==> src/rtl/prod_acc_pkg.sv <==
// Shared definitions for the product accumulator: FSM state encoding and default widths.
package prod_acc_pkg;

  localparam int PROD_W_DEF = 8;
  localparam int ACC_W_DEF  = 16;
  localparam int CNT_W_DEF  = 4;

  typedef enum logic [1:0] {
    IDLE  = 2'd0,
    ACCUM = 2'd1,
    DONE  = 2'd2
  } state_t;

endpackage

==> src/rtl/product_accumulator.sv <==
// Sums a frame of unsigned multiplier products and presents the total over valid/ready.
// Optional macro ACC_SAT_EN: clamp the sum to all-ones on overflow instead of wrapping.
module product_accumulator
  import prod_acc_pkg::*;
#(
  parameter int PROD_W = PROD_W_DEF,
  parameter int ACC_W  = ACC_W_DEF,
  parameter int CNT_W  = CNT_W_DEF
) (
  input  logic              clk,
  input  logic              rst,
  input  logic              start,
  input  logic [CNT_W-1:0]  len,
  input  logic              in_valid,
  output logic              in_ready,
  input  logic [PROD_W-1:0] in_prod,
  output logic              out_valid,
  input  logic              out_ready,
  output logic [ACC_W-1:0]  out_acc,
  output logic              out_ovf,
  output logic              busy
);

  state_t             state;
  state_t             state_nxt;
  logic [ACC_W-1:0]   acc;
  logic [CNT_W-1:0]   cnt;
  logic [CNT_W-1:0]   len_q;
  logic               ovf;
  logic [ACC_W:0]     sum;
  logic               beat;
  logic               last_beat;

  // Bit ACC_W of the widened sum is the carry out of the accumulator.
  function automatic logic [ACC_W-1:0] acc_update(input logic [ACC_W:0] s);
`ifdef ACC_SAT_EN
    return s[ACC_W] ? {ACC_W{1'b1}} : s[ACC_W-1:0];
`else
    return s[ACC_W-1:0];
`endif
  endfunction

  assign sum       = {1'b0, acc} + {{(ACC_W - PROD_W + 1){1'b0}}, in_prod};
  assign beat      = in_valid && in_ready;
  assign last_beat = beat && (cnt == len_q - CNT_W'(1));

  assign in_ready  = (state == ACCUM);
  assign out_valid = (state == DONE);
  assign busy      = (state != IDLE);
  assign out_acc   = acc;
  assign out_ovf   = ovf;

  always_comb begin
    state_nxt = state;
    case (state)
      IDLE:    if (start) state_nxt = (len == '0) ? DONE : ACCUM;
      ACCUM:   if (last_beat) state_nxt = DONE;
      DONE:    if (out_ready) state_nxt = IDLE;
      default: state_nxt = IDLE;
    endcase
  end

  always_ff @(posedge clk or posedge rst) begin
    if (rst) state <= IDLE;
    else     state <= state_nxt;
  end

  // Frame datapath: start clears the running sum, each accepted beat folds in one product.
  always_ff @(posedge clk or posedge rst) begin
    if (rst) begin
      acc   <= '0;
      cnt   <= '0;
      len_q <= '0;
      ovf   <= 1'b0;
    end else if (state == IDLE && start) begin
      acc   <= '0;
      cnt   <= '0;
      len_q <= len;
      ovf   <= 1'b0;
    end else if (beat) begin
      acc <= acc_update(sum);
      cnt <= cnt + CNT_W'(1);
      if (sum[ACC_W]) ovf <= 1'b1;
    end
  end

endmodule

==> config.mk <==
export PLATFORM = ihp-sg13g2
export DESIGN_NAME = product_accumulator
export DESIGN_NICKNAME = d
export VERILOG_FILES = /design/src/rtl/prod_acc_pkg.sv /design/src/rtl/product_accumulator.sv
export SDC_FILE = /design/constraint.sdc
export NUM_CORES = 1
export LEC_CHECK = 0
export ABC_AREA = 1
export BUFFER_PORTS_ARGS = -buffer_cell sg13g2_buf_2
export CELL_PAD_IN_SITES_DETAIL_PLACEMENT = 1
export CELL_PAD_IN_SITES_GLOBAL_PLACEMENT = 1
export CORE_MARGIN = 24
export CORE_UTILIZATION = 42
export CTS_CLUSTER_SIZE = 6
export DETAILED_ROUTE_END_ITERATION = 8
export MAX_ROUTING_LAYER = Metal4
export PLACE_DENSITY = 0.82
export SLEW_MARGIN = 20
export SYNTH_ARGS = -nofsm -noshare
export SYNTH_HDL_FRONTEND = slang
export SYNTH_SLANG_ARGS = --single-unit
==> constraint.sdc <==
create_clock -name clk -period 2 [get_ports clk]
set_input_delay 0.4 -clock clk [delete_from_list [all_inputs] [get_ports clk]]
set_output_delay 0.4 -clock clk [all_outputs]
set_load 0.05 [all_outputs]
==> ihp-sg13g2_excerpts/config.mk <==
# Some lines of ihp-sg13g2/config.mk
# The design's config.mk overrides what is set with ?=.
export DONT_USE_CELLS += \
sg13g2_lgcp_1 \
sg13g2_sighold \
sg13g2_slgcp_1 \
sg13g2_dfrbp_2
export IO_PLACER_V ?= Metal2
export IO_PLACER_H ?= Metal3
export CORE_MARGIN ?= 17.5
export PLACE_DENSITY ?= 0.65
export MIN_ROUTING_LAYER    ?= Metal2
export MAX_ROUTING_LAYER    ?= Metal5
==> ihp-sg13g2_excerpts/tech.lef <==
# Some lines of ihp-sg13g2/lef/sg13g2_tech.lef
LAYER Metal2
  TYPE ROUTING ;
  DIRECTION VERTICAL ;
  PITCH 0.48 ;
  WIDTH 0.20 ;
END Metal2
LAYER Metal3
  TYPE ROUTING ;
  DIRECTION HORIZONTAL ;
  PITCH 0.42 ;
  WIDTH 0.20 ;
END Metal3
LAYER Metal4
  TYPE ROUTING ;
  DIRECTION VERTICAL ;
  PITCH 0.48 ;
  WIDTH 0.20 ;
END Metal4
LAYER Metal5
  TYPE ROUTING ;
  DIRECTION HORIZONTAL ;
  PITCH 0.42 ;
  WIDTH 0.20 ;
END Metal5
# Some lines of ihp-sg13g2/lef/sg13g2_stdcell.lef
SITE CoreSite
  CLASS CORE ;
  SIZE 0.48 BY 3.78 ;
END CoreSite
==> ihp-sg13g2_excerpts/setRC.tcl <==
# Some lines of ihp-sg13g2/setRC.tcl
# kohm/um and pF/um, for estimates until the routed wires are extracted.
set_layer_rc -layer Metal2 -resistance 2.53519E-03 -capacitance 1.69121E-04
set_layer_rc -layer Metal3 -resistance 1.54329E-03 -capacitance 1.82832E-04
set_layer_rc -layer Metal4 -resistance 6.31424E-04 -capacitance 1.66454E-04
set_layer_rc -layer Metal5 -resistance 6.84051E-04 -capacitance 8.57431E-05
set_wire_rc -signal -resistance 2.07259E-03 -capacitance 1.73072E-04
set_wire_rc -clock -resistance 2.48603E-03 -capacitance 1.44812E-04
==> ihp-sg13g2_excerpts/cells.lib <==
/* Excerpt of the cell library that the flow read, with its values unchanged. Cells: for some kinds
   of gate, the type with the most total area after synthesis (run 1). Some cells of the worst setup
   path after layout (run 1) are included. Some of that path's arcs have their delay table, in full.
   Everything else is left out. */
/* ihp-sg13g2/lib/sg13g2_stdcell_typ_1p20V_25C.lib */
library (sg13g2_stdcell_typ_1p20V_25C) {
  delay_model : table_lookup;
  capacitive_load_unit (1,pf);
  leakage_power_unit : "1pW";
  time_unit : "1ns";
  voltage_unit : "1V";
  nom_temperature : 25;
  nom_voltage : 1.2;
  operating_conditions (sg13g2_stdcell_typ_1p20V_25C) {
    process : 1;
    temperature : 25;
    voltage : 1.2;
  }
  lu_table_template (TIMING_DELAY_7x7ds1) {
    variable_1 : input_net_transition;
    variable_2 : total_output_net_capacitance;
  }
  cell (sg13g2_a21oi_1) {
    area : 9.072;
    cell_leakage_power : 114.477;
    pin (Y) {
      direction : "output";
      function : "!((A1*A2)+B1)";
    }
    pin (A1) {
      direction : "input";
      capacitance : 0.00301392;
      rise_capacitance : 0.00298592;
      fall_capacitance : 0.00304192;
    }
    pin (A2) {
      direction : "input";
      capacitance : 0.00304949;
      rise_capacitance : 0.00309582;
      fall_capacitance : 0.00300316;
    }
    pin (B1) {
      direction : "input";
      capacitance : 0.00287829;
      rise_capacitance : 0.0029488;
      fall_capacitance : 0.00280779;
    }
  }
  cell (sg13g2_buf_2) {
    area : 9.072;
    pin (X) {
      direction : "output";
      function : "A";
      timing () {
        related_pin : "A";
        timing_sense : positive_unate;
        timing_type : combinational;
        cell_rise (TIMING_DELAY_7x7ds1) {
          index_1 ("0.0186, 0.0966, 0.174, 0.3294, 0.6408, 1.263, 2.5074");
          index_2 ("0.001, 0.0468, 0.078, 0.1296, 0.216, 0.36, 0.6");
          values ( \
            "0.0560683, 0.126202, 0.169967, 0.241918, 0.362315, 0.562233, 0.895548", \
            "0.0935084, 0.164723, 0.20844, 0.280341, 0.400506, 0.601202, 0.934418", \
            "0.117733, 0.190429, 0.234213, 0.306203, 0.42641, 0.626761, 0.960431", \
            "0.152792, 0.229717, 0.272788, 0.344359, 0.46425, 0.664215, 0.997503", \
            "0.200937, 0.287749, 0.330368, 0.401223, 0.520785, 0.719891, 1.05289", \
            "0.26609, 0.368462, 0.411913, 0.48229, 0.601108, 0.800279, 1.13212", \
            "0.354724, 0.48041, 0.528316, 0.600564, 0.719995, 0.917843, 1.24889" \
          );
        }
      }
    }
    pin (A) {
      direction : "input";
      capacitance : 0.00261926;
      rise_capacitance : 0.002663;
      fall_capacitance : 0.00257552;
    }
  }
  cell (sg13g2_dfrbpq_1) {
    area : 48.9888;
    cell_leakage_power : 510.516;
    pin (Q) {
      direction : "output";
      function : "IQ";
    }
    pin (CLK) {
      direction : "input";
      capacitance : 0.00276968;
      rise_capacitance : 0.00296935;
      fall_capacitance : 0.00253673;
    }
    pin (D) {
      direction : "input";
      capacitance : 0.00141962;
      rise_capacitance : 0.00140953;
      fall_capacitance : 0.00142972;
    }
    pin (RESET_B) {
      direction : "input";
      capacitance : 0.00508666;
      rise_capacitance : 0.00509659;
      fall_capacitance : 0.00507838;
    }
    ff (IQ,IQN) {
      clear : "RESET_B'";
      clocked_on : "CLK";
      next_state : "D";
    }
  }
  cell (sg13g2_inv_1) {
    area : 5.4432;
    cell_leakage_power : 63.0032;
    pin (Y) {
      direction : "output";
      function : "!(A)";
    }
    pin (A) {
      direction : "input";
      capacitance : 0.00286745;
      rise_capacitance : 0.0029192;
      fall_capacitance : 0.00281571;
    }
  }
  cell (sg13g2_nand2_1) {
    area : 7.2576;
    cell_leakage_power : 81.2456;
    pin (Y) {
      direction : "output";
      function : "!(A*B)";
    }
    pin (A) {
      direction : "input";
      capacitance : 0.00288593;
      rise_capacitance : 0.00292764;
      fall_capacitance : 0.00284422;
    }
    pin (B) {
      direction : "input";
      capacitance : 0.00297812;
      rise_capacitance : 0.00309603;
      fall_capacitance : 0.0028602;
    }
  }
  cell (sg13g2_nand3_1) {
    area : 9.072;
    pin (Y) {
      direction : "output";
      function : "!(A*B*C)";
      timing () {
        related_pin : "A";
        timing_sense : negative_unate;
        timing_type : combinational;
        cell_fall (TIMING_DELAY_7x7ds1) {
          index_1 ("0.0186, 0.0966, 0.174, 0.3294, 0.6408, 1.263, 2.5074");
          index_2 ("0.001, 0.0234, 0.039, 0.0648, 0.108, 0.18, 0.3");
          values ( \
            "0.0439296, 0.180243, 0.273306, 0.426913, 0.684112, 1.11264, 1.82685", \
            "0.0694206, 0.217081, 0.310674, 0.464647, 0.722055, 1.15111, 1.86538", \
            "0.0856332, 0.252329, 0.347774, 0.502035, 0.759518, 1.18809, 1.90242", \
            "0.108146, 0.311207, 0.416124, 0.575859, 0.834069, 1.2623, 1.97746", \
            "0.140848, 0.401689, 0.527262, 0.708536, 0.98259, 1.41476, 2.12781", \
            "0.187646, 0.531913, 0.692326, 0.915855, 1.23504, 1.70455, 2.43509", \
            "0.254861, 0.712685, 0.926169, 1.21319, 1.61689, 2.17871, 2.99382" \
          );
        }
      }
    }
    pin (A) {
      direction : "input";
      capacitance : 0.00287977;
      rise_capacitance : 0.00291574;
      fall_capacitance : 0.0028438;
    }
    pin (B) {
      direction : "input";
      capacitance : 0.00300949;
      rise_capacitance : 0.00311491;
      fall_capacitance : 0.00290407;
    }
    pin (C) {
      direction : "input";
      capacitance : 0.00297917;
      rise_capacitance : 0.00310025;
      fall_capacitance : 0.00285809;
    }
  }
  cell (sg13g2_o21ai_1) {
    area : 9.072;
    cell_leakage_power : 126.64;
    pin (Y) {
      direction : "output";
      function : "!((A1+A2)*B1)";
    }
    pin (A1) {
      direction : "input";
      capacitance : 0.00337155;
      rise_capacitance : 0.00346418;
      fall_capacitance : 0.00327892;
    }
    pin (A2) {
      direction : "input";
      capacitance : 0.0033406;
      rise_capacitance : 0.00352754;
      fall_capacitance : 0.00315366;
    }
    pin (B1) {
      direction : "input";
      capacitance : 0.00320963;
      rise_capacitance : 0.00329962;
      fall_capacitance : 0.00311964;
    }
  }
}
* After elaboration in Yosys (flattened, before gate mapping)
Index checks and enable logic that the tools add are counted.
** Storage, ports and cells
- Flip-flop bits (word level) :: 27
- Bits of input ports :: 17
- Word-level logic and storage cells :: 36
** Operators by class
- $add $sub $neg :: 3
- Eq/ne operators :: 6
- Mux-type cells :: 12
- Reduce and logical (&&, ||, !) cells :: 10
** Operator list (number)
- 2-to-1 mux 16 bit :: 2
- adder 16 x 8 -> 17 bit :: 1
- 2-to-1 mux 2 bit :: 4
- 2-to-1 mux 4 bit :: 2
- case mux 2 bit (3 select lines) :: 1
- nonzero test 2 bit :: 3
- adder 4 x 1 -> 4 bit (second input constant) :: 1
- equality test 4 bit :: 1
- zero test 4 bit :: 1
- != test 2 x 1 -> 1 bit (second input constant) :: 2
- subtractor 4 x 1 -> 4 bit (second input constant) :: 1
- logical AND 1 bit :: 3
- 2-to-1 mux 1 bit :: 3
- AND reduction 3 bit :: 1
- equality test 2 x 1 -> 1 bit (second input constant) :: 1
- equality test 2 bit (second input constant) :: 1
- zero test 2 bit :: 1
- != test 2 bit (second input constant) :: 1
- AND reduction 2 bit :: 1

* Longest topological paths before layout
Gate-level depths: netlist (run 1).
- Word-level depth :: 5
- Mapped depth :: 16
- Gate-level depth less buffers :: 16

* Worst setup path before layout (run 1)
No wires, ideal clock.
- Path kind :: input-to-reg
- Start point :: input in_prod[0]
- End point :: register ovf, in the netlist out_ovf
- Arrival time :: 1.621 ns
- Slack :: 0.252 ns
- Stages on the path :: 14
- Cells stage by stage :: nand2_2 o21ai_1 nand2_2 nand2_2 nand2_2 nand2_2 nand2_2 nand2_2 nand3_1 nand2_2 nand4_1 nor3_2 nand3_1 a21oi_1
** Between the ends
- Word-level cells in the longest chain between the ends :: 3
** Ends and longest elaborated chain
- from (decl) :: line product_accumulator.sv:16 : input logic [PROD_W-1:0] in_prod,
- adder 16 x 8 -> 17 bit :: line product_accumulator.sv:43 : assign sum = {1'b0, acc} + {{(ACC_W - PROD_W + 1){1'b0}}, in_prod};
- nonzero test 2 bit (no source line)
- AND reduction 2 bit (no source line)
- to (signal assigned) :: line product_accumulator.sv:74 : ovf <= 1'b0;
- to (signal assigned) :: line product_accumulator.sv:79 : ovf <= 1'b0;
- to (signal assigned) :: line product_accumulator.sv:83 : if (sum[ACC_W]) ovf <= 1'b1;
- to (decl) :: line product_accumulator.sv:29 : logic ovf;
No other way between the ends.
A chain may end at the register's enable or synchronous reset.

* Worst setup path after layout (run 1)
Same ends and word-level chain as after synthesis.

* The excerpt's cells in the synthesized netlist (run 1)
** Cells by type
- dfrbpq_1 :: number 27, total area 1322.7 um^2
- o21ai_1 :: number 26, total area 235.9 um^2
- nand2_1 :: number 32, total area 232.2 um^2
- inv_1 :: number 30, total area 163.3 um^2
- a21oi_1 :: number 17, total area 154.2 um^2
- nand3_1 :: number 7, total area 63.5 um^2
- types not in the excerpt (17) :: number 59, total area 587.9 um^2
- total :: number 198, total area 2759.7 um^2

* Worst setup path after layout (run 1), arc by arc
Loads are pin plus wire capacitance. Wire resistance can move a delay away from a plain table lookup.
** Launch
- Path kind :: input-to-reg
- Input arrival :: 0.4000 ns
** Arc by arc
- buf_2 :: pins A -> X, edges rise -> rise, input wire delay 0.0000 ns, input slew 0.0001 ns, fanout 2, load capacitance 0.0100 pF, cell delay 0.0610 ns
- nand2_2 :: pins A -> Y, edges rise -> fall, input wire delay 0.0000 ns, input slew 0.0306 ns, fanout 4, load capacitance 0.0170 pF, cell delay 0.0671 ns
- o21ai_1 :: pins A1 -> Y, edges fall -> rise, input wire delay 0.0001 ns, input slew 0.0633 ns, fanout 2, load capacitance 0.0108 pF, cell delay 0.1526 ns
- nand2_2 :: pins A -> Y, edges rise -> fall, input wire delay 0.0001 ns, input slew 0.1383 ns, fanout 2, load capacitance 0.0105 pF, cell delay 0.0829 ns
- nand2_2 :: pins A -> Y, edges fall -> rise, input wire delay 0.0001 ns, input slew 0.0607 ns, fanout 2, load capacitance 0.0104 pF, cell delay 0.0467 ns
- nand2_2 :: pins A -> Y, edges rise -> fall, input wire delay 0.0001 ns, input slew 0.0394 ns, fanout 2, load capacitance 0.0104 pF, cell delay 0.0552 ns
- nand2_2 :: pins A -> Y, edges fall -> rise, input wire delay 0.0001 ns, input slew 0.0514 ns, fanout 2, load capacitance 0.0103 pF, cell delay 0.0437 ns
- nand2_2 :: pins A -> Y, edges rise -> fall, input wire delay 0.0000 ns, input slew 0.0398 ns, fanout 4, load capacitance 0.0186 pF, cell delay 0.0742 ns
- nand2_2 :: pins A -> Y, edges fall -> rise, input wire delay 0.0002 ns, input slew 0.0677 ns, fanout 2, load capacitance 0.0091 pF, cell delay 0.0464 ns
- nand3_1 :: pins A -> Y, edges rise -> fall, input wire delay 0.0001 ns, input slew 0.0367 ns, fanout 3, load capacitance 0.0145 pF, cell delay 0.1336 ns
- nand2_2 :: pins A -> Y, edges fall -> rise, input wire delay 0.0001 ns, input slew 0.1413 ns, fanout 4, load capacitance 0.0141 pF, cell delay 0.0741 ns
- nand4_1 :: pins A -> Y, edges rise -> fall, input wire delay 0.0001 ns, input slew 0.0582 ns, fanout 1, load capacitance 0.0034 pF, cell delay 0.0900 ns
- buf_1 :: pins A -> X, edges fall -> fall, input wire delay 0.0000 ns, input slew 0.0799 ns, fanout 5, load capacitance 0.0243 pF, cell delay 0.1366 ns
- nor3_2 :: pins C -> Y, edges fall -> rise, input wire delay 0.0004 ns, input slew 0.0818 ns, fanout 3, load capacitance 0.0122 pF, cell delay 0.1170 ns
- nand3_1 :: pins A -> Y, edges rise -> fall, input wire delay 0.0001 ns, input slew 0.1154 ns, fanout 2, load capacitance 0.0082 pF, cell delay 0.1222 ns
- a21oi_1 :: pins A1 -> Y, edges fall -> rise, input wire delay 0.0000 ns, input slew 0.1009 ns, fanout 1, load capacitance 0.0040 pF, cell delay 0.0924 ns
** End of the path
- Arrival time :: 1.7974 ns
- Required time :: 2.0626 ns
- Slack :: 0.2652 ns

==> flow_summary_export.csv, run 1 <==
group,metric,value,unit
timing,min_period,1.735,ns
timing,slew_viol_final,0,
routing,vias,1351,
timing,finClkSkew,0.004197,ns
yosys,ys_top_cells_by_area,"dfrbpq_1 (48%), o21ai_1 (8.5%), nand2_1 (8.4%), inv_1 (5.9%), a21oi_1 (5.6%)",
yosys,synth.avg_cell_area,13.94,um^2
floorplanning,core_area,6096,um^2
cts,cts-buffers-inserted,5,
timing,setup_ws,0.2652,ns
floorplanning,start_util,45.27,%
yosys,yosys.cell_types.count,23,
layout,drive_above_1_share,21.54,%
routing,routed_wl,5486,um
routing,antenna_left,0,
routing,post_drt_via_cell_ratio,5.492,
floorplanning,io_pins,37,
setup_path,cp_max_fo,5,
floorplanning,fp.dieW,129.1,um
cts,cts_root_buffer,"buf_4",
timing,setup_viol,0,
setup_path,startpoint_type,"primary input",
yosys,syn_area,2760,um^2
floorplanning,rows,20,
cts,cts_tree,"done",
layout,diodes,0,
floorplanning,die-area,16660,um^2
grt,antenna_found_initial,0,
pwr,p_leak,0.1681,uW
setup_path,critPathRequiredTime,2.06,ns
yosys,yosysMostFrequentCell,"nand2_1",
timing,fmax,576.4,MHz
yosys,syn_inst,198,
grt,grt.overflow.total,0,
yosys,synth_top_area_share,47.93,%
routing,drc,0,
cts,clkTransAtPathRegs,0.04,ns
pwr,peakVddDrop,0.003437,V
setup_path,worstSetupPathType,"in -> reg",
timing,setup_tns,0,ns
floorplanning,n_tap_cell,0,
yosys,synth_commonest_cells,"nand2_1 (32), inv_1 (30), dfrbpq_1 (27)",
grt,grt_max_degree,9,
grt,grt_pass1_wl,8769,um
timing,slew_headroom,87.61,%
timing,finalCritPeriodShare,86.74,%
cts,clk_latency,0.19,ns
setup_path,arrival,1.80,ns
yosys,yosysSeqAreaShare,47.93,%
flow_run,max_cap_violations,0,
place,dp_hpwl,4516,um
cts,cts_sinks,27,
timing,drv_fanout,0,
place,io_buffers,36,
timing,rsz0062_at_grt,"false",
routing,drt_iter0_drc,45,
grt,grt_pass1_vias,1462,
pwr,powerDensity,614.7,nW/um^2
yosys,yosysWarnings,1,
run_status,status,"finished clean",
routing,wl_per_cell,22.30,um
cts,cts_resized,0,
layout,synthToLayoutAreaGrowth,16.24,%
cts,clockBufferDepth,2,
worst_hold_path,hold_class,"reg -> reg",
yosys,synth.net_count,215,
routing,first_pass_iters,4,
timing,tightest_slew,0.3106,ns
yosys,synth_flop_cell,"dfrbpq_1",
grt,grt.total_usage,6.708,%
floorplanning,fp.dieH,129.1,um
cts,ctsHoldBuffers,0,
place,place_congestion,0.6021,
yosys,yosysTopAreaCell,"dfrbpq_1",
layout,nNetsFinal,264,
layout,fill_cells,462,
cts,cts_setup_buffers,0,
setup_path,endpoint_kind,"flip-flop",
yosys,synth-seq-cells,27,
cts,h-tree-depth,2,
place,place_ws,0.07274,ns
timing,hold_viol_final,0,
-- cells by family (layout without fill, tap and decap cells) --
| kind of cell | count (synthesis) | count (layout) | share of synthesized area (%) |
|---|---|---|---|
| compound gates | 44 | 44 | 14.60 |
| xor+xnor | 7 | 7 | 3.682 |
| buf+inv | 33 | 81 | 6.706 |
| flops | 27 | 27 | 47.93 |
| mux | 1 | 1 | 0.6575 |
| simple gates | 86 | 86 | 26.43 |
-- worst max-delay path: stages --
cell	delay, ns
buf_2	0.06
nand2_2	0.07
o21ai_1	0.15
nand2_2	0.08
nand2_2	0.05
nand2_2	0.06
nand2_2	0.04
nand2_2	0.07
nand2_2	0.05
nand3_1	0.13
nand2_2	0.07
nand4_1	0.09
buf_1	0.14
nor3_2	0.12
nand3_1	0.12
a21oi_1	0.09
-- layout make-up --
class | count | area [um^2] | share of cell area (%)
Clock inverter | 1 | 5.443 | 0.1697
Sequential cell | 27 | 1323 | 41.23
Multi-Input combinational cell | 138 | 1252 | 39.03
Timing Repair Buffer | 44 | 384.7 | 11.99
Inverter | 31 | 170.6 | 5.317
Clock buffer | 5 | 72.58 | 2.262
-- final timing paths --
| path | startpoint | endpoint | slack [ns] | depth (start not counted) |
|---|---|---|---|---|
| setup / recovery | in_prod[0] | out_ovf | 0.27 | 16 |
| hold / removal | out_acc[0] | out_acc[0] | 0.31 | 2 |
| setup reg to reg | out_acc[0] | out_ovf | 0.32 | 15 |
| hold reg to reg | out_acc[0] | out_acc[0] | 0.31 | 2 |
| max in group asynchronous | rst | out_acc[3] | 1.17 | 3 |
| min in group asynchronous | rst | out_acc[15] | 0.53 | 2 |
-- layer usage --
metal	wire length (um)	GRT usage, %	share of wire (%)
Metal2	2993	12.01	55
Metal3	2428	7.788	44
Metal5	0	-	0
Metal4	64	0	1.2
-- stage by stage --
stage	instance area, um^2	util (%)	power (uW)	instances	hold WS [ns]
2_1_floorplan	2760	-	1576	198	0.2713
3_3_place_gp	3130	51.34	1772	240	0.2946
3_5_place_dp	3130	51.34	1790	240	0.2994
4_1_cts	3208	52.62	2000	246	0.3117
5_1_grt	3208	52.62	2103	246	0.3408
6_report	3208	52.62	1972	246	0.3078
-- power breakdown --
| group | internal (uW) | switching, uW |
|---|---|---|
| sequential | 949 | 84.4 |
| combinational | 244 | 490 |
| clock | 94.0 | 111 |
| total | 1290 | 685 |
-- flip-flops by register name, indices dropped and copies added, names as in the netlist --
register  cells
cnt           4
out_acc      16
len_q         4
out_ovf       1
state         2
-- layout by cell type (no fill, tap or decap) --
cell type | netlist | routed
nand2_1 | 32 | 32
o21ai_1 | 26 | 26
nand3_1 | 7 | 7
xnor2_1 | 3 | 3
or3_1 | 1 | 1
a21o_1 | 1 | 1
inv_1 | 30 | 31
nor3_1 | 5 | 5
nand2b_2 | 1 | 1
nand2_2 | 8 | 8
buf_1 | 2 | 8
dfrbpq_1 | 27 | 27
inv_2 | 1 | 1
nand4_1 | 2 | 2
nor2_1 | 20 | 20
mux2_1 | 1 | 1
a21oi_1 | 17 | 17
nand3b_1 | 2 | 2
xor2_1 | 4 | 4
buf_4 | 0 | 5
buf_2 | 0 | 36
nor2b_1 | 4 | 4
nor3_2 | 1 | 1
nor2_2 | 1 | 1
nand2b_1 | 2 | 2
Power figures use the tool's default switching activity.
==> run 2: changes to the inputs <==
Settings changed: ABC_AREA 1 to unset, CORE_UTILIZATION 42 to 43, CTS_BUF_LIST set to sg13g2_buf_16, PLACE_DENSITY 0.82 to 0.8.
==> flow_summary_export.csv, run 2 <==
group,metric,value,unit
yosys,synth-seq-cells,27,
yosys,yosys.area_share.simple,25.98,%
cts,cts-buffers-inserted,5,
layout,largest_register_ffs,16,
timing,finalCritPeriodShare,88.41,%
routing,routed_wl,6831,um
cts,cts_root_buffer,"buf_16",
setup_path,worstSetupPathType,"in -> reg",
setup_path,startpoint,"in_prod[0]",
floorplanning,core_area,7145,um^2
layout,drive_above_1_share,16.23,%
grt,grt_pass1_vias,1820,
setup_path,crit_family,"compound AO/OA/AOI/OAI gates",
timing,hold_viol_final,0,
setup_path,cp_max_fo,6,
routing,metal4_length,85,um
grt,antenna_found_initial,0,
grt,grt.total_usage,7.612,%
floorplanning,fp.dieW,134.2,um
timing,drv_fanout,0,
setup_path,cpPeakStageDelay,0.30,ns
worst_hold_path,hold_end,"out_ovf",
pwr,power_frac_clock,20.4,%
place,dp_hpwl,5442,um
setup_path,rrSetupSlack,0.33,ns
floorplanning,die-area,18000,um^2
yosys,synth_comb_area_leader,"simple AND/OR/NAND/NOR gates",
grt,grt_pass1_wl,11300,um
pwr,pwr-share-comb,36.4,%
yosys,synth.net_count,235,
setup_path,critPathRequiredTime,2.01,ns
cts,ctsHoldBuffers,0,
timing,finClkSkew,0.001196,ns
yosys,yosysSeqAreaShare,41.45,%
setup_path,rr_endpoint,"out_acc[10]",
layout,final_cell_mix,"buf_2 (37), dfrbpq_1 (27), nor2_1 (23), o21ai_1 (23)",
worst_hold_path,hold_class,"reg -> reg",
setup_path,reg2reg_from,"out_acc[0]",
setup_path,path_cells,"buf_2, a21o_1, a221oi_1, a221oi_1, or4_1, a22oi_1, a21oi_1, o21ai_1",
timing,slew_headroom,84.20,%
timing,fmax,565.6,MHz
timing,setup_tns,0,ns
setup_path,r2r.worst_path.cells,7,
timing,tightest_slew,0.3961,ns
pwr,power_frac_seq,43.2,%
worst_hold_path,min_delay_path_depth,1,
place,place_ws,0.09804,ns
place,place_congestion,0.6403,
yosys,ys_top_cells_by_area,"dfrbpq_1 (41%), o21ai_1 (6.5%), nor2_1 (5.2%), mux2_1 (4.5%), a21oi_1 (4.3%)",
pwr,p_leak,0.2012,uW
timing,rsz0062_at_grt,"false",
setup_path,endpoint_kind,"flip-flop",
yosys,yosysTopAreaCell,"dfrbpq_1",
layout,multiInputGateArea,1749,um^2
timing,setup_viol,0,
flow_run,max_cap_violations,0,
routing,antenna_left,0,
layout,synthToLayoutAreaGrowth,18.70,%
yosys,syn_inst,218,
cts,cts_setup_buffers,0,
worst_hold_path,worstHoldStart,"out_ovf",
layout,diodes,0,
yosys,yosysWarnings,1,
cts,clk_latency,0.14,ns
layout,final_common_cell,"buf_2",
timing,min_period,1.768,ns
grt,grt_max_degree,9,
setup_path,arrival,1.77,ns
routing,vias,1681,
timing,setup_ws,0.2318,ns
yosys,yosys.cell_types.count,26,
setup_path,startpoint_type,"primary input",
floorplanning,io_pins,37,
yosys,synth_commonest_cells,"dfrbpq_1 (27), nor2_1 (23), o21ai_1 (23)",
routing,post_drt_via_cell_ratio,6.343,
routing,wl_per_cell,25.78,um
cts,cts_sinks,27,
routing,drt_iter0_drc,123,
routing,top_layer,"Metal4",
floorplanning,start_util,44.67,%
yosys,synth_top_area_share,41.45,%
grt,grt.overflow.total,0,
cts,clockBufferDepth,2,
yosys,syn_area,3192,um^2
run_status,status,"finished clean",
yosys,synth-compound-area-share,17.90,%
pwr,swShare,33.81,%
setup_path,cp_common_cell,"a221oi_1",
pwr,peakVddDrop,0.004125,V
routing,wl_metal3,3052,um
layout,nNetsFinal,283,
yosys,synth_flop_cell,"dfrbpq_1",
layout,seqCellArea,1323,um^2
pwr,p_sw,862.8,uW
routing,drc,0,
yosys,synth_xor_area_share,6.368,%
setup_path,cp_slowest_cell,"or4_1",
pwr,powerDensity,673.6,nW/um^2
cts,cts_resized,0,
setup_path,crit_buf_inv,1,
yosys,yosys-mux-area-fraction,4.548,%
floorplanning,n_tap_cell,0,
yosys,yosysMostFrequentCell,"dfrbpq_1",
cts,clkTransAtPathRegs,0.02,ns
routing,routedLengthmetal2,3693,um
cts,cts_tree,"done",
timing,slew_viol_final,0,
place,io_buffers,36,
routing,first_pass_iters,4,
floorplanning,rows,22,
layout,fill_cells,515,
cts,h-tree-depth,2,
floorplanning,fp.dieH,134.2,um
pwr,internal_power,1689,uW
yosys,synth.avg_cell_area,14.64,um^2
run 2: changes by cell type after synthesis, sizes merged, moves of 5 or more:
cell | before | now
inv | 31 | 14
a22oi | 0 | 6
mux2 | 1 | 8
and2 | 0 | 8
nor3 | 6 | 11
nand2 | 40 | 14
a21o | 1 | 7
run 2: worst max-delay path by stage:
stage | endpoint | slack [ns] | cells past startpoint
2_1_floorplan | out_acc[12] | 0.40 | 7
3_3_place_gp | out_acc[12] | 0.17 | 8
3_5_place_dp | out_acc[10] | 0.1 | 8
4_1_cts | out_acc[10] | 0.24 | 8
5_1_grt | out_acc[10] | 0.10 | 8
6_report | out_acc[10] | 0.23 | 8
run 2: per-layer routing:
metal,vias up,track usage (%)
Metal4,0,0.1037
Metal5,-,-
Metal2,774,14.13
Metal1,885,-
Metal3,22,8.368
run 2: cell families after synthesis:
kind of cell | after synthesis
xor+xnor | 14
flops | 27
compound gates | 56
buf+inv | 20
mux | 8
simple gates | 93
run 2: layout make-up:
cell class,instances,share of cell area [%]
multi-input combinational,171,46.17
sequential,27,34.91
timing repair buffer,47,10.78
clock buffer,5,5.987
inverter,14,2.011
clock inverter,1,0.1437
run 2: power by group through the flow:
stage                     Sequential (uW)  Combinational (uW)  Clock (uW)
after floorplan                      1220                 553           0
after global placement               1100                 908           0
after detailed placement             1110                 939           0
after CTS                            1100                 942         527
after global routing                 1130                1030         549
final                                1100                 929         520
run 2: per-stage QoR:
stage / hold slack (ns) / cell area [um^2] / power [uW] / util, % / instances
2_1_floorplan: 0.2804 / 3192 / 1771 / - / 218
3_3_place_gp: 0.3070 / 3556 / 2011 / 49.77 / 259
3_5_place_dp: 0.3152 / 3556 / 2045 / 49.77 / 259
4_1_cts: 0.3223 / 3788 / 2572 / 53.02 / 265
5_1_grt: 0.3315 / 3788 / 2710 / 53.02 / 265
6_report: 0.3177 / 3788 / 2552 / 53.02 / 265
==> run 3: changes to the inputs <==
Settings changed: ABC_AREA set to 1, CORE_UTILIZATION 43 to 42, PLACE_DENSITY 0.8 to 0.82.
==> flow_summary_export.csv, run 3 (synthesized netlist as in run 1, its figures left out) <==
group,metric,value,unit
layout,fill_cells,455,
grt,grt.total_usage,6.725,%
cts,h-tree-depth,2,
cts,cts_setup_buffers,0,
timing,tightest_slew,0.3056,ns
layout,fin_util,55.15,%
setup_path,cp_max_fo,5,
setup_path,cp_slowest_cell,"o21ai_1",
pwr,p_leak,0.1627,uW
setup_path,worstSetupPathType,"in -> reg",
grt,grt_pass1_wl,8971,um
setup_path,cp_common_cell,"nand2_2",
timing,slew_viol_final,0,
floorplanning,core_area,6096,um^2
setup_path,endpoint_kind,"flip-flop",
layout,final_cell_mix,"buf_2 (36), nand2_1 (32), inv_1 (31)",
timing,rsz0062_at_grt,"false",
grt,grt_max_degree,9,
floorplanning,die-area,16660,um^2
floorplanning,rows,20,
layout,nNetsFinal,264,
layout,multiInputGateArea,1252,um^2
cts,cts_sinks,27,
layout,seqCellArea,1323,um^2
routing,first_pass_iters,4,
routing,drc,0,
cts,clkTransAtPathRegs,0.02,ns
worst_hold_path,min_delay_path_depth,2,
floorplanning,start_util,45.27,%
layout,stdcell_count,246,
setup_path,critPathRequiredTime,2.00,ns
setup_path,r2r.worst_path.cells,15,
floorplanning,io_pins,37,
timing,finalCritPeriodShare,90.90,%
layout,diodes,0,
layout,final_common_cell,"buf_2",
timing,finClkSkew,0.002421,ns
floorplanning,n_tap_cell,0,
pwr,powerDensity,680.0,nW/um^2
cts,cts-buffers-inserted,5,
routing,routed_wl,5520,um
cts,ctsHoldBuffers,0,
layout,largest_register_ffs,16,
floorplanning,fp.dieH,129.1,um
routing,wl_metal3,2441,um
worst_hold_path,hold_class,"reg -> reg",
place,dp_hpwl,4516,um
layout,drive_above_1_share,21.54,%
cts,clockBufferDepth,2,
timing,hold_viol_final,0,
timing,setup_viol,0,
routing,wl_per_cell,22.44,um
flow_run,max_cap_violations,0,
cts,clk_latency,0.14,ns
timing,drv_fanout,0,
routing,top_layer,"Metal4",
place,place_congestion,0.6021,
cts,cts_root_buffer,"buf_16",
grt,grt_pass1_vias,1478,
setup_path,startpoint_type,"primary input",
cts,cts_resized,0,
timing,setup_tns,0,ns
floorplanning,fp.dieW,129.1,um
pwr,peakVddDrop,0.004024,V
timing,min_period,1.818,ns
setup_path,path_cells,"buf_2, nand2_2, o21ai_1, nand2_2, nand2_2, nand2_2, nand2_2, nand2_2, nand2_2, nand3_1, nand2_2, nand4_1, buf_1, nor3_2, nand3_1, a21oi_1",
place,placedCellCount,240,
routing,vias,1353,
timing,fmax,550.0,MHz
routing,antenna_left,0,
place,io_buffers,36,
grt,grt.overflow.total,0,
setup_path,arrival,1.82,ns
setup_path,cpPeakStageDelay,0.15,ns
grt,antenna_found_initial,0,
routing,routedLengthmetal2,3067,um
setup_path,crit_buf_inv,2,
routing,drt_iter0_drc,29,
routing,metal4_length,11,um
cts,cts_tree,"done",
setup_path,cp.depth,16,
run_status,status,"finished clean",
routing,post_drt_via_cell_ratio,5.500,
setup_path,crit_family,"simple AND/OR/NAND/NOR gates",
timing,slew_headroom,87.81,%
layout,synthToLayoutAreaGrowth,21.83,%
-- run 3: cell types whose count changed in the layout (fill, tap and decap cells not counted), sizes merged, moves of 5 or more --
cell   before  now
a21o        7    1
and2        8    0
inv        15   32
a22oi       6    0
nor3       11    6
mux2        8    1
nand2      14   40
-- run 3: final timing paths --
path | from | to | slack [ns]
setup / recovery | in_prod[0] | out_ovf | 0.18
min in group asynchronous | rst | out_acc[15] | 0.58
setup reg to reg | out_acc[0] | out_ovf | 0.30
max in group asynchronous | rst | out_acc[3] | 1.12
hold reg to reg | out_acc[0] | out_acc[0] | 0.30
hold / removal | out_acc[0] | out_acc[0] | 0.30
-- run 3: where the power goes --
group | total (uW) | switching, uW | internal [uW]
combinational | 735 | 492 | 244
sequential | 1040 | 84.2 | 954
clock | 513 | 147 | 365
-- run 3: final cells by class --
type | instances | share of cell area (%)
Timing Repair Buffer | 44 | 11.44
Clock inverter | 1 | 0.1619
Inverter | 31 | 5.073
Multi-Input combinational cell | 138 | 37.24
Clock buffer | 5 | 6.746
Sequential cell | 27 | 39.34
-- run 3: through the flow --
stage	total power (uW)	hold slack, ns	cell area, um^2	setup WS (ns)
4_1_cts	2314	0.3047	3362	0.1972
3_3_place_gp	1772	0.2946	3130	0.1336
2_1_floorplan	1576	0.2713	2760	0.2524
5_1_grt	2417	0.3334	3362	0.01782
3_5_place_dp	1790	0.2994	3130	0.07274
6_report	2286	0.3020	3362	0.1819
-- run 3: worst reg2reg max path, stage by stage (launching register included) --
cell      delay, ns
dfrbpq_1       0.19
nand2_2        0.08
o21ai_1        0.15
nand2_2        0.08
nand2_2        0.05
nand2_2        0.05
nand2_2        0.05
nand2_2        0.08
nand2_2        0.05
nand3_1        0.13
nand2_2        0.07
nand4_1        0.09
buf_1          0.14
nor3_2         0.12
nand3_1        0.13
a21oi_1        0.09
-- run 3: per-layer routing --
| metal | GRT usage (%) | vias up |
|---|---|---|
| Metal1 | - | 756 |
| Metal2 | 11.95 | 595 |
| Metal3 | 7.876 | 2 |
| Metal4 | 0 | 0 |
| Metal5 | - | - |
